==> src/rtl/light_sequencer.sv <==
// Traffic light sequencer: main/side road cycle with pedestrian phase and
// flashing night operation, paced by an external seconds timer.
module light_sequencer #(
    parameter int unsigned T_MAIN_GREEN = 30,
    parameter int unsigned T_SIDE_GREEN = 20,
    parameter int unsigned T_YELLOW     = 3,
    parameter int unsigned T_ALL_RED    = 2,
    parameter int unsigned T_PED        = 10,
    parameter int unsigned T_FLASH      = 1
) (
    input  logic        CLK,
    input  logic        reset,
    input  logic        finished,
    input  logic        ped_req,
    input  logic        night_mode,
    output logic        timer_en,
    output logic        timer_clr,
    output logic [15:0] seconds_to_count,
    output logic [2:0]  main_light,
    output logic [2:0]  side_light,
    output logic        ped_walk,
    output logic [2:0]  state_code
);

    localparam int unsigned SEC_W = 16;

    localparam logic [2:0] S_MG    = 3'd0;
    localparam logic [2:0] S_MY    = 3'd1;
    localparam logic [2:0] S_AR1   = 3'd2;
    localparam logic [2:0] S_SG    = 3'd3;
    localparam logic [2:0] S_SY    = 3'd4;
    localparam logic [2:0] S_AR2   = 3'd5;
    localparam logic [2:0] S_PED   = 3'd6;
    localparam logic [2:0] S_FLASH = 3'd7;

    localparam logic [1:0] PH_ARM    = 2'd0;
    localparam logic [1:0] PH_GUARD1 = 2'd1;
    localparam logic [1:0] PH_GUARD2 = 2'd2;
    localparam logic [1:0] PH_RUN    = 2'd3;

    localparam logic [2:0] LAMP_OFF = 3'b000;
    localparam logic [2:0] LAMP_R   = 3'b100;
    localparam logic [2:0] LAMP_Y   = 3'b010;
    localparam logic [2:0] LAMP_G   = 3'b001;

    logic [2:0]       state, state_nx;
    logic [1:0]       phase, phase_nx;
    logic             started, started_nx;
    logic             pending, pending_nx;
    logic             blink, blink_nx;
    logic             done;
    logic             timer_en_nx, timer_clr_nx, ped_walk_nx;
    logic [SEC_W-1:0] secs_nx;
    logic [2:0]       main_nx, side_nx;

    assign state_code = state;

    // State, phase and registered outputs; reset parks in AR2 ARM with the timer idle
    always_ff @(posedge CLK or posedge reset) begin
        if (reset) begin
            state            <= S_AR2;
            phase            <= PH_ARM;
            started          <= 1'b0;
            pending          <= 1'b0;
            blink            <= 1'b1;
            timer_en         <= 1'b0;
            timer_clr        <= 1'b0;
            seconds_to_count <= SEC_W'(T_ALL_RED);
            main_light       <= LAMP_R;
            side_light       <= LAMP_R;
            ped_walk         <= 1'b0;
        end else begin
            state            <= state_nx;
            phase            <= phase_nx;
            started          <= started_nx;
            pending          <= pending_nx;
            blink            <= blink_nx;
            timer_en         <= timer_en_nx;
            timer_clr        <= timer_clr_nx;
            seconds_to_count <= secs_nx;
            main_light       <= main_nx;
            side_light       <= side_nx;
            ped_walk         <= ped_walk_nx;
        end
    end

    // Next state/phase, pedestrian latch, blink, and the lamp/duration decode of the next state
    always_comb begin
        state_nx    = state;
        phase_nx    = phase;
        started_nx  = 1'b1;
        pending_nx  = pending;
        blink_nx    = blink;
        done        = 1'b0;
        main_nx     = LAMP_R;
        side_nx     = LAMP_R;
        ped_walk_nx = 1'b0;
        secs_nx     = SEC_W'(T_ALL_RED);
        timer_en_nx = 1'b1;

        // First edge after reset only launches the ARM cycle of the reset state
        if (!started) begin
            phase_nx = PH_ARM;
        end else begin
            case (phase)
                PH_ARM:    phase_nx = PH_GUARD1;
                PH_GUARD1: phase_nx = PH_GUARD2;
                PH_GUARD2: phase_nx = PH_RUN;
                default: begin
                    if (finished) begin
                        done     = 1'b1;
                        phase_nx = PH_ARM;
                    end
                end
            endcase
        end

        if (done) begin
            case (state)
                S_MG:  state_nx = S_MY;
                S_MY:  state_nx = S_AR1;
                S_AR1: state_nx = night_mode ? S_FLASH : S_SG;
                S_SG:  state_nx = S_SY;
                S_SY:  state_nx = S_AR2;
                S_AR2: begin
                    if (night_mode)
                        state_nx = S_FLASH;
                    else if (pending || ped_req)
                        state_nx = S_PED;
                    else
                        state_nx = S_MG;
                end
                S_PED: state_nx = S_MG;
                default: state_nx = night_mode ? S_FLASH : S_AR2;
            endcase
        end

        // Blink restarts lit on FLASH entry and toggles on each FLASH-to-FLASH pass
        if (done && state_nx == S_FLASH)
            blink_nx = (state == S_FLASH) ? ~blink : 1'b1;

        // Request is consumed by PED entry; a request seen while in PED is dropped
        if (done && state_nx == S_PED)
            pending_nx = 1'b0;
        else if (ped_req && state != S_PED)
            pending_nx = 1'b1;

        timer_clr_nx = (phase_nx == PH_ARM);

        case (state_nx)
            S_MG: begin
                main_nx = LAMP_G;
                secs_nx = SEC_W'(T_MAIN_GREEN);
            end
            S_MY: begin
                main_nx = LAMP_Y;
                secs_nx = SEC_W'(T_YELLOW);
            end
            S_SG: begin
                side_nx = LAMP_G;
                secs_nx = SEC_W'(T_SIDE_GREEN);
            end
            S_SY: begin
                side_nx = LAMP_Y;
                secs_nx = SEC_W'(T_YELLOW);
            end
            S_PED: begin
                ped_walk_nx = 1'b1;
                secs_nx     = SEC_W'(T_PED);
            end
            S_FLASH: begin
                main_nx = blink_nx ? LAMP_Y : LAMP_OFF;
                side_nx = blink_nx ? LAMP_R : LAMP_OFF;
                secs_nx = SEC_W'(T_FLASH);
            end
            default: begin
                secs_nx = SEC_W'(T_ALL_RED);
            end
        endcase
    end

endmodule

==> config.mk <==
export PLATFORM = asap7
export DESIGN_NAME = light_sequencer
export DESIGN_NICKNAME = d
export VERILOG_FILES = /design/src/rtl/light_sequencer.sv
export SDC_FILE = /design/constraint.sdc
export NUM_CORES = 1
export LEC_CHECK = 0
export BUFFER_PORTS_ARGS = -buffer_cell BUFx2_ASAP7_75t_R
export CAP_MARGIN = 20
export CORE_MARGIN = 1
export CORE_UTILIZATION = 25
export CORNER = TC
export CTS_CLUSTER_DIAMETER = 10
export DETAILED_ROUTE_END_ITERATION = 8
export PLACE_DENSITY_LB_ADDON = 0.12
export SYNTH_ARGS = -nofsm -noshare
export SYNTH_HDL_FRONTEND = slang
export SYNTH_SLANG_ARGS = --single-unit
==> constraint.sdc <==
# times in ps, capacitances in fF
create_clock -name CLK -period 420 [get_ports CLK]
set_input_delay 105 -clock CLK [delete_from_list [all_inputs] [get_ports CLK]]
set_output_delay 105 -clock CLK [all_outputs]
set_load 2 [all_outputs]
==> asap7_excerpts/config.mk <==
# From asap7/config.mk (excerpt)
# The design's config.mk overrides what is set with ?=.
export DONT_USE_CELLS          = *x1p*_ASAP7* *xp*_ASAP7*
export DONT_USE_CELLS          += SDF* ICG*
export IO_PLACER_H             ?= M4
export IO_PLACER_V             ?= M5
export MIN_ROUTING_LAYER       ?= M2
export MIN_CLK_ROUTING_LAYER   ?= M4
export MAX_ROUTING_LAYER       ?= M7
==> asap7_excerpts/tech.lef <==
# From asap7/lef/asap7_tech_1x_201209.lef (excerpt)
LAYER M1
  TYPE ROUTING ;
  DIRECTION VERTICAL ;
  PITCH 0.036 ;
  WIDTH 0.018 ;
END M1
LAYER M2
  TYPE ROUTING ;
  DIRECTION HORIZONTAL ;
  WIDTH 0.018 ;
  PITCH 0.045 0.036 ;
END M2
LAYER M3
  TYPE ROUTING ;
  DIRECTION VERTICAL ;
  PITCH 0.036 ;
  WIDTH 0.018 ;
END M3
LAYER M4
  TYPE ROUTING ;
  DIRECTION HORIZONTAL ;
  PITCH 0.048 ;
  WIDTH 0.024 ;
END M4
LAYER M5
  TYPE ROUTING ;
  DIRECTION VERTICAL ;
  PITCH 0.048 ;
  WIDTH 0.024 ;
END M5
LAYER M6
  TYPE ROUTING ;
  DIRECTION HORIZONTAL ;
  PITCH 0.064 ;
  WIDTH 0.032 ;
END M6
LAYER M7
  TYPE ROUTING ;
  DIRECTION VERTICAL ;
  PITCH 0.064 ;
  WIDTH 0.032 ;
  TYPE ROUTING ;
  DIRECTION VERTICAL ;
END M7
# From asap7/lef/asap7sc7p5t_28_R_1x_220121a.lef (excerpt)
SITE asap7sc7p5t
  CLASS CORE ;
  SIZE 0.054 BY 0.270 ;
END asap7sc7p5t
==> asap7_excerpts/setRC.tcl <==
# From asap7/setRC.tcl (excerpt)
# kohm/um and fF/um, for estimates until the routed wires are extracted.
set_layer_rc -layer M2 -resistance 4.62311E-02 -capacitance 1.84542E-01
set_layer_rc -layer M3 -resistance 3.63251E-02 -capacitance 1.53955E-01
set_layer_rc -layer M4 -resistance 2.03083E-02 -capacitance 1.89434E-01
set_layer_rc -layer M5 -resistance 1.93005E-02 -capacitance 1.71593E-01
set_layer_rc -layer M6 -resistance 1.18619E-02 -capacitance 1.76146E-01
set_layer_rc -layer M7 -resistance 1.25311E-02 -capacitance 1.47030E-01
set_wire_rc -signal -resistance 3.23151E-02 -capacitance 1.73323E-01
set_wire_rc -clock -resistance 5.13971E-02 -capacitance 1.44549E-01
==> asap7_excerpts/cells.lib <==
/* Excerpt of the cell library that the flow read, with its values unchanged. It holds, for a
   selection of cell families, the type with the most instances after synthesis of the first run.
   Some cells of the worst setup path after synthesis of the first run are included. Some of that
   path's arcs have their delay table, in full. Of an arc's conditions, only those that set its
   delay on the path are kept. All files have the units and conditions of the first. Other cells,
   attributes and tables are omitted. */
/* asap7/lib/NLDM/asap7sc7p5t_INVBUF_RVT_TT_nldm_220122.lib.gz */
library (asap7sc7p5t_INVBUF_RVT_TT_nldm_211120) {
  delay_model : table_lookup;
  capacitive_load_unit (1,ff);
  leakage_power_unit : "1pW";
  time_unit : "1ps";
  voltage_unit : "1V";
  input_threshold_pct_fall : 50;
  input_threshold_pct_rise : 50;
  nom_temperature : 25;
  nom_voltage : 0.7;
  output_threshold_pct_fall : 50;
  output_threshold_pct_rise : 50;
  slew_lower_threshold_pct_fall : 10;
  slew_lower_threshold_pct_rise : 10;
  slew_upper_threshold_pct_fall : 90;
  slew_upper_threshold_pct_rise : 90;
  operating_conditions (PVT_0P7V_25C) {
    process : 1;
    temperature : 25;
    voltage : 0.7;
  }
  lu_table_template (delay_template_7x7_x1) {
    variable_1 : input_net_transition;
    variable_2 : total_output_net_capacitance;
  }
  cell (BUFx2_ASAP7_75t_R) {
    area : 0.0729;
    leakage_power () {
      value : 136.426;
    }
    pin (Y) {
      direction : output;
      function : "A";
    }
    pin (A) {
      direction : input;
      capacitance : 0.534279;
    }
  }
  cell (INVx1_ASAP7_75t_R) {
    area : 0.04374;
    leakage_power () {
      value : 51.1588;
    }
    pin (Y) {
      direction : output;
      function : "!A";
    }
    pin (A) {
      direction : input;
      capacitance : 0.619928;
    }
  }
  cell (INVx2_ASAP7_75t_R) {
    area : 0.05832;
    pin (Y) {
      direction : output;
      function : "!A";
      timing () {
        related_pin : "A";
        timing_sense : negative_unate;
        timing_type : combinational;
        cell_fall (delay_template_7x7_x1) {
          index_1 ("5, 10, 20, 40, 80, 160, 320");
          index_2 ("1.44, 2.88, 5.76, 11.52, 23.04, 46.08, 92.16");
          values ( \
            "5.72438, 8.12161, 12.8499, 22.1735, 40.862, 78.2716, 153.012", \
            "7.30973, 9.83937, 14.5092, 23.8839, 42.5137, 79.938, 154.639", \
            "9.59509, 12.9774, 18.1067, 27.4291, 46.1422, 83.5147, 158.124", \
            "12.5998, 17.2747, 24.2315, 34.7631, 53.3924, 90.5851, 165.239", \
            "16.4394, 22.9061, 32.6405, 46.77, 67.9027, 104.956, 179.416", \
            "21.1929, 30.1373, 43.4081, 62.7872, 91.71, 134.283, 208.809", \
            "26.7563, 38.9331, 57.5861, 84.5454, 124.127, 182.486, 267.653" \
          );
        }
      }
    }
    pin (A) {
      direction : input;
      capacitance : 1.19281;
    }
  }
}
/* asap7/lib/NLDM/asap7sc7p5t_OA_RVT_TT_nldm_211120.lib.gz */
library (asap7sc7p5t_OA_RVT_TT_nldm_211120) {
  lu_table_template (delay_template_7x7_x1) {
    variable_1 : input_net_transition;
    variable_2 : total_output_net_capacitance;
  }
  cell (OA21x2_ASAP7_75t_R) {
    area : 0.10206;
    pin (Y) {
      direction : output;
      function : "(A1 * B) + (A2 * B)";
      timing () {
        related_pin : "B";
        timing_sense : positive_unate;
        timing_type : combinational;
        when : "(A1 * !A2)";
        cell_fall (delay_template_7x7_x1) {
          index_1 ("5, 10, 20, 40, 80, 160, 320");
          index_2 ("1.44, 2.88, 5.76, 11.52, 23.04, 46.08, 92.16");
          values ( \
            "16.9089, 19.8966, 25.0504, 34.6623, 53.4749, 90.9577, 165.795", \
            "18.7101, 21.695, 26.8477, 36.534, 55.3382, 92.8392, 167.642", \
            "22.3075, 25.2924, 30.4652, 40.0904, 58.9273, 96.4172, 171.268", \
            "28.3945, 31.4929, 36.7573, 46.3906, 65.257, 102.726, 177.593", \
            "36.7889, 40.1235, 45.6043, 55.4034, 74.2957, 111.751, 186.578", \
            "48.1863, 51.918, 57.7729, 67.7989, 86.6876, 124.128, 198.964", \
            "63.6884, 67.9923, 74.4557, 84.8882, 103.901, 141.344, 216.153" \
          );
        }
      }
    }
    pin (A1) {
      direction : input;
      capacitance : 0.554684;
    }
    pin (A2) {
      direction : input;
      capacitance : 0.584891;
    }
    pin (B) {
      direction : input;
      capacitance : 0.572654;
    }
  }
}
/* asap7/lib/NLDM/asap7sc7p5t_SEQ_RVT_TT_nldm_220123.lib */
library (asap7sc7p5t_SEQ_RVT_TT_nldm_220123) {
  cell (DFFASRHQNx1_ASAP7_75t_R) {
    area : 0.37908;
    leakage_power () {
      value : 288.555;
    }
    pin (QN) {
      direction : output;
      function : "IQN";
    }
    pin (CLK) {
      direction : input;
      capacitance : 0.462899;
    }
    pin (D) {
      direction : input;
      capacitance : 0.561679;
    }
    pin (RESETN) {
      direction : input;
      capacitance : 0.73979;
    }
    pin (SETN) {
      direction : input;
      capacitance : 1.07945;
    }
    ff (IQN,IQNN) {
      clear : "!SETN";
      clocked_on : "CLK";
      next_state : "!D";
      preset : "!RESETN";
    }
  }
}
== Cells and area after synthesis of the first run, for the excerpt's cell types ==
{| class="wikitable"
|+ Instances and area
! cell type !! count !! area (um^2)
|-
| DFFASRHQNx1 || 20 || 7.582
|-
| INVx1 || 19 || 0.831
|-
| BUFx2 || 14 || 1.021
|-
| OA21x2 || 10 || 1.021
|-
| INVx2 || 2 || 0.117
|-
| types not in the excerpt (26) || 72 || 7.130
|-
| total || 137 || 17.700
|}

== Cell delays on the worst setup path before layout of the first run ==
Ideal clock, no wire load.

* Path kind: input to register
* Input arrival: 105.0 ps

{| class="wikitable"
|+ Arc by arc
! cell type !! timing arc !! edges !! input transition (ps) !! fanout !! load (fF) !! cell delay (ps) !! output arrival (ps)
|-
| INVx2 || A to Y || rise to fall || 0.0 || 2 || 1.07 || 3.6 || 108.6
|-
| OR4x2 || D to Y || fall to fall || 3.9 || 3 || 2.31 || 48.0 || 156.6
|-
| BUFx6f || A to Y || fall to fall || 20.6 || 10 || 6.14 || 23.9 || 180.5
|-
| OR5x1 || D to Y || fall to fall || 11.8 || 1 || 0.57 || 45.2 || 225.7
|-
| OA21x2 || B to Y || fall to fall || 15.0 || 1 || 1.01 || 19.6 || 245.4
|-
| NOR2x1 || B to Y || fall to rise || 10.3 || 1 || 0.56 || 9.1 || 254.5
|}

* Arrival: 254.5 ps
* Data required time: 400.1 ps
* Setup slack: 145.6 ps

==> run summary, run 1 <==
Run status: finished clean
Detailed Routing Iterations Pass 1: 2
Gr ovfl total: 0
Die Wd: 10.4 um
Global-route wire length before repair: 581 um
Max-slew violation count: 0
Min Clock Period, post-route: 338 ps
Worst slew margin: 55.8%
Initial core utilization: 26.1%
GP Congestion: 0.491
Gate Count Post-Synth: 137
Drt via density: 5.38
CTS Hold Bufs: 0
Worst path max stage delay: 120 ps
Routed wire per std cell: 1.47 um
Cell row count: 30
Worst path cell trace: INVx3, BUFx2
Worst Skew: 5.05 ps
Num CTS Buffers: 3
Slew of the pin with the lowest slew margin: 141 ps
Share of layout cells above drive strength 1: 32.6%
Dpl hpwl: 268 um
Maxcap violations: 0
Synth cell types: 31
Post-CTS setup buffer count: 0
Critical path type: flip-flop to primary output
Data arrival, critical path: 233 ps
F_max: 2960 MHz
Longest Clk Path Bufs: 2
Vias in the first global route: 1231
RSZ-0062 raised after global routing: false
Pre-CTS setup slack: 108 ps
Startpoint Class: flip-flop
Commonest non-fill, non-tap cell in the layout: BUFx2
Clk sinks: 20
Drt initial violations: 27
Root Buffer: BUFx2
IO buf count: 21
PD cells: 11700 mW/mm2
Die H: 10.4 um
Max VDD drop: 1.85 mV
Reg2Reg Setup Slack: 140 ps
Drt drc: 0
P_leak: 13.6 nW
CTS tree: done
Full die area: 108 um2
Area grow syn2layout: 20.6%
Top fanout value on the critical path: 16
Seq cells post-synth: 20
Setup TNS: 0 ps
Worst skew pair latency: 48 ps
Critical path required time: 315 ps
Final period util: 80.5%
Final count of negative-setup-slack endpoints: 0
Placed insts: 231
Clk slew on worst S/H paths: 38 ps
Yosys warnings: 1
Worst min-delay path class: flip-flop to flip-flop
Final ANT Viol Nets: 0
CP Capture Type: primary output
Post-Layout Cell Count: 235
Fin area: 21.3 um2
Largest net degree at the start of global routing: 17
Final #Nets: 181
Top Ports: 33
Filler Cell Count: 360
Ys async rst share: 100%
Syn avg cell area: 0.129 um2
Core ar.: 67.8 um2
Top FF cell, synth: DFFASRHQNx1
Final WL: 346 um
Post-Syn Area: 17.7 um2
Via count: 1264
Gr usage total: 4.14%
Most frequent cells in the layout: 24 x BUFx2, 21 x TIEHIx1, 20 x DFFASRHQNx1, 19 x INVx1, 11 x TIELOx1
Post-cts repair resize count: 0
Fin. Hold Viols: 0
Final worst setup slack: 82.0 ps
Antenna Cells: 0
# H-tree levels: 1
Seq/Total Area, Yosys: 42.8%
Crit-path slowest cell: DFFASRHQNx1
Placed Area: 21.0 um2
-- worst max-delay path: cells and delay by family, from the launching register on --
kind | cells | cell delay (ps)
buffers and inverters | 2 | 64
DFF | 1 | 120
-- per-layer routing --
layer | wire length (um) | up-vias | track usage, %
M5 | 19 | 0 | 2.27
M7 | 0 | - | 0
M3 | 170 | 64 | 8.18
M4 | 27 | 18 | 1.11
M6 | 0 | 0 | 0
M2 | 128 | 694 | 8.70
M1 | - | 488 | -
-- cells in the mapped netlist (2+ instances only) --
cell / n / area share (%)
AND2x2: 5 / 2.5
AND3x1: 7 / 3.5
AND4x1: 2 / 1.2
AO21x1: 8 / 4.0
AO22x1: 2 / 1.5
AO32x1: 2 / 1.3
AOI21x1: 3 / 2.0
AOI22x1: 2 / 1.6
BUFx2: 14 / 5.8
BUFx3: 5 / 2.5
DFFASRHQNx1: 20 / 43
INVx1: 19 / 4.7
INVx2: 2 / 0.66
NAND2x1: 5 / 2.5
NOR2x1: 6 / 3.0
OA211x2: 4 / 2.6
OA21x2: 10 / 5.8
OAI21x1: 3 / 2.0
OR2x2: 2 / 0.99
OR3x1: 3 / 1.5
OR5x1: 3 / 2.0
-- stage by stage --
stage                     total power (W)  util, %  hold slack (ps)
after floorplan                  0.000196        -             57.1
after global placement           0.000219     30.9             60.1
after detailed placement         0.000219     30.9             60.0
after CTS                        0.000252     31.5             58.7
after global routing             0.000260     31.5             60.9
final                            0.000249     31.5             59.2
-- cell type report --
type                       instances  area [um2]  area share (%)
multi-input combinational         73        7.41            34.7
inverter                          22        1.02            4.78
timing repair buffer              24        1.79            8.40
sequential                        20        7.58            35.5
clock buffer                       4       0.394            1.84
tap                               60        1.75            8.20
tie                               32        1.40            6.56
-- state kept, by name, summed over array words and instances, names as in the netlist --
signal	count
side_light	3
state_code	3
started	1
blink	1
ped_walk	1
timer_clr	1
seconds_to_count	4
pending	1
main_light	3
phase	2
-- final timing paths --
kind | startpoint | endpoint | cells past startpoint
worst max-delay path | state_code[2] | state_code[2] | 2
worst min-delay path | pending | pending | 1
worst max register to register | phase[1] | side_light[0] | 5
worst min register to register | pending | pending | 1
max in group asynchronous | reset | pending | 3
min in group asynchronous | reset | ped_walk | 2
-- where the power goes --
| part | leakage (nW) | switching (W) | internal (W) |
|---|---|---|---|
| sequential | 3.42 | 0.0000194 | 0.0000719 |
| clock | 0.443 | 0.0000181 | 0.0000154 |
| combinational | 9.76 | 0.0000638 | 0.0000602 |
-- cell families (layout without fill, tap and decap cells) --
kind of cell,after synthesis,after routing,synth area share [%]
compound gates,36,36,22.2
simple gates,37,37,19.7
buf+inv,42,50,14.8
flops,20,20,42.8
other cells,2,32,0.494
Power figures use the tool's default switching activity.
==> run 2, diff against run 1 <==
==> constraint.sdc (replaced) <==
# times in ps, capacitances in fF
create_clock -name CLK -period 350 [get_ports CLK]
set_input_delay 87.5 -clock CLK [delete_from_list [all_inputs] [get_ports CLK]]
set_output_delay 87.5 -clock CLK [all_outputs]
set_load 2 [all_outputs]
==> run summary, run 2 (same netlist as run 1, synthesis figures left out) <==
Run status: finished clean
Maxcap violations: 0 (unchanged)
Startpoint Class: flip-flop
Worst min-delay path class: flip-flop to flip-flop
Max-slew violation count: 0 (unchanged)
Drt drc: 0 (unchanged)
Final count of negative-setup-slack endpoints: 0 (unchanged)
HP Start: pending
Gr usage total: 4.16% (+0.025 points)
Cell row count: 30 (unchanged)
Longest Clk Path Bufs: 2 (unchanged)
Largest net degree at the start of global routing: 15 (-2)
Final period util: 90.7%
Final WL: 358 um (+3.5%)
Gr ovfl total: 0 (unchanged)
Top Ports: 33 (unchanged)
CTS tree: done
Logic pwr share: 52.7% (+2.9 points)
Most frequent cells in the layout: 24 x BUFx2, 21 x TIEHIx1, 20 x DFFASRHQNx1, 19 x INVx1, 11 x TIELOx1
Core ar.: 67.8 um2 (unchanged)
Data arrival, critical path: 230 ps (-3 ps)
IO buf count: 21 (unchanged)
Final #Nets: 182 (+0.55%)
DR WL M4: 30 um (+11%)
Critical Path Source: state_code[1]
Antenna Cells: 0 (unchanged)
Clk sinks: 20 (unchanged)
DRT M2 WL: 131 um (+2.3%)
Switching power: 0.000121 W (+20%)
PD cells: 13700 mW/mm2 (+17%)
Critical path required time: 263 ps (-52 ps)
Critical path type: flip-flop to primary output
Dpl hpwl: 274 um (+2.2%)
Routed wire per std cell: 1.52 um (+3.5%)
Clk slew on worst S/H paths: 34 ps (-3 ps)
Global-route wire length before repair: 583 um (+0.34%)
RSZ-0062 raised after global routing: false
Die H: 10.4 um (unchanged)
Launching point of the worst reg2reg path: phase[1]
Placed insts: 232 (+0.43%)
CP Capture Type: primary output
Slew of the pin with the lowest slew margin: 143 ps (+1.78 ps)
Largest register FFs: 4 (unchanged)
Min Clock Period, post-route: 317 ps
Final ANT Viol Nets: 0 (unchanged)
Internal Power: 0.000169 W (+15%)
Initial core utilization: 26.1% (unchanged)
Area grow syn2layout: 20.1%
P_leak: 13.5 nW (-0.94%)
Num CTS Buffers: 3 (unchanged)
Power Total: 0.000291 W (+17%)
Top fanout value on the critical path: 11 (-5)
GP Congestion: 0.484 (-1.4%)
Share of layout cells above drive strength 1: 32.6% (unchanged)
Switching share of power: 41.7% (+0.97 points)
CTS Hold Bufs: 0 (unchanged)
Drt via density: 5.44 (+1.1%)
Full die area: 108 um2 (unchanged)
Reg2Reg Setup Slack: 62 ps (-77 ps)
Commonest non-fill, non-tap cell in the layout: BUFx2
Worst Skew: 3.86 ps (-1.20 ps)
# H-tree levels: 1 (unchanged)
Max VDD drop: 1.97 mV (+6.2%)
Final worst setup slack: 32.7 ps (-49.3 ps)
Post-cts repair resize count: 0 (unchanged)
Fin. Hold Viols: 0 (unchanged)
Detailed Routing Iterations Pass 1: 2 (unchanged)
Post-Layout Cell Count: 235 (unchanged)
Vias in the first global route: 1245 (+1.1%)
Reg with most FFs: seconds_to_count
Worst skew pair latency: 47 ps (about the same)
Drt initial violations: 17 (-37%)
Setup TNS: 0 ps (unchanged)
F_max: 3150 MHz
Via count: 1278 (+1.1%)
M3 wire len: 178 um (+4.7%)
Die Wd: 10.4 um (unchanged)
Pre-CTS setup slack: 52.8 ps (-55.4 ps)
Root Buffer: BUFx2
Sequential power share: 37.1% (+0.4 points)
Portion of total power attributed to the clock network: 10.2% (-3.3 points)
Worst slew margin: 55.2% (-0.56 points)
Post-CTS setup buffer count: 0 (unchanged)
-- run 2: changes by cell type in the layout (fill, tap and decap cells not counted) --
| cell | change |
|---|---|
| BUFx3 | +1 |
| BUFx8 | -1 |
-- run 2: final timing paths --
| path | end | cells after the start |
|---|---|---|
| worst max-delay path | state_code[1] | 2 |
| worst min-delay path | pending | 1 |
| worst max register to register | side_light[0] | 5 |
| worst min register to register | pending | 1 |
| max in group asynchronous | pending | 3 |
| min in group asynchronous | seconds_to_count[2] | 2 |
-- run 2: metrics by stage --
step / cell area [um2] / hold slack, ps / utilization [%]
floorplan: 19.0 / 57.1 / -
global placement: 21.0 / 60.2 / 31.0
detailed placement: 21.0 / 60.0 / 31.0
CTS: 21.3 / 58.9 / 31.4
global route: 21.3 / 62.4 / 31.4
finish: 21.3 / 58.4 / 31.4
-- run 2: cell type report --
cell class                      instances  area [um2]
Tap cell                               60        1.75
Tie cell                               32        1.40
Fill cell                             343        46.5
Clock buffer                            3       0.219
Sequential cell                        20        7.58
Multi-Input combinational cell         73        7.41
Inverter                               22        1.02
Timing Repair Buffer                   25        1.88
-- run 2: per-layer routing --
layer | vias up | global-route usage, % | part of all wire (%)
M6 | 0 | 0 | 0
M7 | - | 0 | 0
M4 | 18 | 1.26 | 8.4
M1 | 489 | - | -
M3 | 77 | 8.58 | 50
M5 | 0 | 2.04 | 5.0
M2 | 694 | 8.42 | 37
-- run 2: power groups by stage --
stage,combinational [W],sequential [W],clock (W)
floorplan,0.000140,0.0000958,0
global placement,0.000154,0.000110,0
detailed placement,0.000155,0.000110,0
CTS,0.000155,0.000108,0.0000309
global route,0.000162,0.000109,0.0000325
finish,0.000153,0.000108,0.0000295
-- run 2: worst max-delay path: stages (launching register included) --
cell         delay [ps]
DFFASRHQNx1         102
INVx1                46
BUFx2                32
==> run 3, diff against run 2 <==
--- a/config.mk
+++ b/config.mk
@@ -7,6 +7,7 @@
 export LEC_CHECK = 0
 export BUFFER_PORTS_ARGS = -buffer_cell BUFx2_ASAP7_75t_R
 export CAP_MARGIN = 20
+export CORE_ASPECT_RATIO = 2
 export CORE_MARGIN = 1
 export CORE_UTILIZATION = 25
 export CORNER = TC
==> run summary, run 3 (same netlist as run 1, synthesis figures left out) <==
Full die area: 110 um2 (+1.9%)
Crit-path slowest cell: DFFASRHQNx1
F_max: 3120 MHz (-0.96%)
Global-route wire length before repair: 583 um (unchanged)
Worst path cell trace: INVx1, BUFx2
Fin. Hold Viols: 0 (unchanged)
Final count of negative-setup-slack endpoints: 0 (unchanged)
Maxcap violations: 0 (unchanged)
Run status: finished clean
Die H: 13.9 um (+33%)
Routed wire per std cell: 1.39 um (-8.5%)
PD cells: 13400 mW/mm2 (-1.7%)
Vias in the first global route: 1230 (-1.2%)
Share of layout cells above drive strength 1: 32.6% (unchanged)
Longest Clk Path Bufs: 2 (unchanged)
Worst Hold Margin: 60.5 ps (+2.11 ps)
P_leak: 13.7 nW (+1.1%)
Gr ovfl total: 0 (unchanged)
Post-CTS setup buffer count: 0 (unchanged)
# H-tree levels: 1 (unchanged)
Die Wd: 7.95 um (-24%)
Worst skew pair latency: 52 ps (+5 ps)
Critical path type: flip-flop to primary output
RSZ-0062 raised after global routing: false
Critical path required time: 263 ps (about the same)
Drt initial violations: 11 (-6)
Num CTS Buffers: 3 (unchanged)
Via count: 1260 (-1.4%)
Largest net degree at the start of global routing: 17 (+2)
Core ar.: 68.3 um2 (+0.80%)
Post-Layout Cell Count: 261 (+11%)
Min Clock Period, post-route: 320 ps (+3.07 ps)
Setup TNS: 0 ps (unchanged)
Startpoint Class: flip-flop
Final period util: 91.5% (+0.88 points)
Reg with most FFs: seconds_to_count
Max-slew violation count: 0 (unchanged)
Worst path max stage delay: 96 ps (-6 ps)
Final WL: 364 um (+1.7%)
Top fanout value on the critical path: 12 (+1)
Drt via density: 4.83 (-11%)
Filler Cell Count: 390 (+14%)
Area grow syn2layout: 24.9%
Gr usage total: 4.32% (+0.16 points)
Data arrival, critical path: 233 ps (+3 ps)
CP Capture Type: primary output
Final #Nets: 182 (unchanged)
Dpl hpwl: 290 um (+5.8%)
CTS Hold Bufs: 0 (unchanged)
Root Buffer: BUFx4
Antenna Cells: 0 (unchanged)
Clk slew on worst S/H paths: 22 ps (-13 ps)
Detailed Routing Iterations Pass 1: 3 (+1)
DRT M2 WL: 109 um (-17%)
Most frequent cells in the layout: 21 x TIEHIx1, 21 x BUFx2, 20 x DFFASRHQNx1, 19 x INVx1, 11 x TIELOx1
CTS tree: done
Worst min-delay path class: flip-flop to flip-flop
Slew of the pin with the lowest slew margin: 155 ps (+12.1 ps)
Initial core utilization: 25.9% (-0.21 points)
Drt drc: 0 (unchanged)
Post-cts repair resize count: 0 (unchanged)
IO buf count: 21 (unchanged)
Top Ports: 33 (unchanged)
Largest register FFs: 4 (unchanged)
GP Congestion: 0.503 (+4.0%)
Final ANT Viol Nets: 0 (unchanged)
Worst Skew: 2.20 ps (-1.66 ps)
Clk sinks: 20 (unchanged)
Crit-path leading delay family: flip-flops
DR WL M4: 23 um (-23%)
Cell row count: 43 (+43%)
M3 wire len: 209 um (+17%)
Crit path buffers/inverters: 2 (unchanged)
Worst slew margin: 51.5% (-3.8 points)
Placed insts: 258 (+11%)
Max VDD drop: 5.77 mV (+190%)
run 3: cell count changes in the layout (fill, tap and decap cells not counted):
cell	delta
BUFx2	-3
BUFx4	+3
run 3: area by class of cell:
type	count	area (um2)	share of cell area [%]
Multi-Input combinational cell	73	7.41	33.5
Inverter	22	1.02	4.62
Timing Repair Buffer	25	1.88	8.51
Tie cell	32	1.40	6.33
Clock buffer	3	0.306	1.39
Sequential cell	20	7.58	34.3
Tap cell	86	2.51	11.3
run 3: report_power, final:
group	internal [W]	switching [W]	total [W]
Clock	0.0000157	0.0000206	0.0000363
Combinational	0.0000738	0.0000805	0.000154
Sequential	0.0000866	0.0000196	0.000106
run 3: worst paths after layout:
| path | from | to | slack (ps) | depth (start not counted) |
|---|---|---|---|---|
| setup / recovery | state_code[0] | state_code[0] | 30 | 2 |
| hold / removal | pending | pending | 61 | 1 |
| max in group asynchronous | reset | pending | 203 | 3 |
| hold reg to reg | pending | pending | 61 | 1 |
| min in group asynchronous | reset | side_light[0] | 67 | 2 |
| setup reg to reg | phase[1] | side_light[0] | 70 | 5 |
run 3: layer usage:
| metal | global-route usage, % | share of wire, % |
|---|---|---|
| M2 | 7.00 | 30 |
| M3 | 9.90 | 57 |
| M4 | 1.49 | 6.3 |
| M5 | 2.37 | 6.0 |
| M6 | 0 | 0 |
| M7 | 0 | 0 |
run 3: metrics by stage:
| stage | power [W] | cell area (um2) | utilization (%) | worst slack [ps] |
|---|---|---|---|---|
| after global placement | 0.000265 | 21.8 | 31.9 | 55.2 |
| final | 0.000297 | 22.1 | 32.3 | 29.6 |
| after detailed placement | 0.000264 | 21.8 | 31.9 | 52.5 |
| after global routing | 0.000311 | 22.1 | 32.3 | 19.7 |
| after floorplan | 0.000236 | 19.0 | - | 93.1 |
| after CTS | 0.000300 | 22.1 | 32.3 | 27.8 |
run 3: worst register-to-register path, stage delays in order, from the launching register on:
cell and delay (ps):
DFFASRHQNx1 80, NOR2x1 21, AND3x1 64, AND2x2 40, AO32x1 30, OA211x2 30
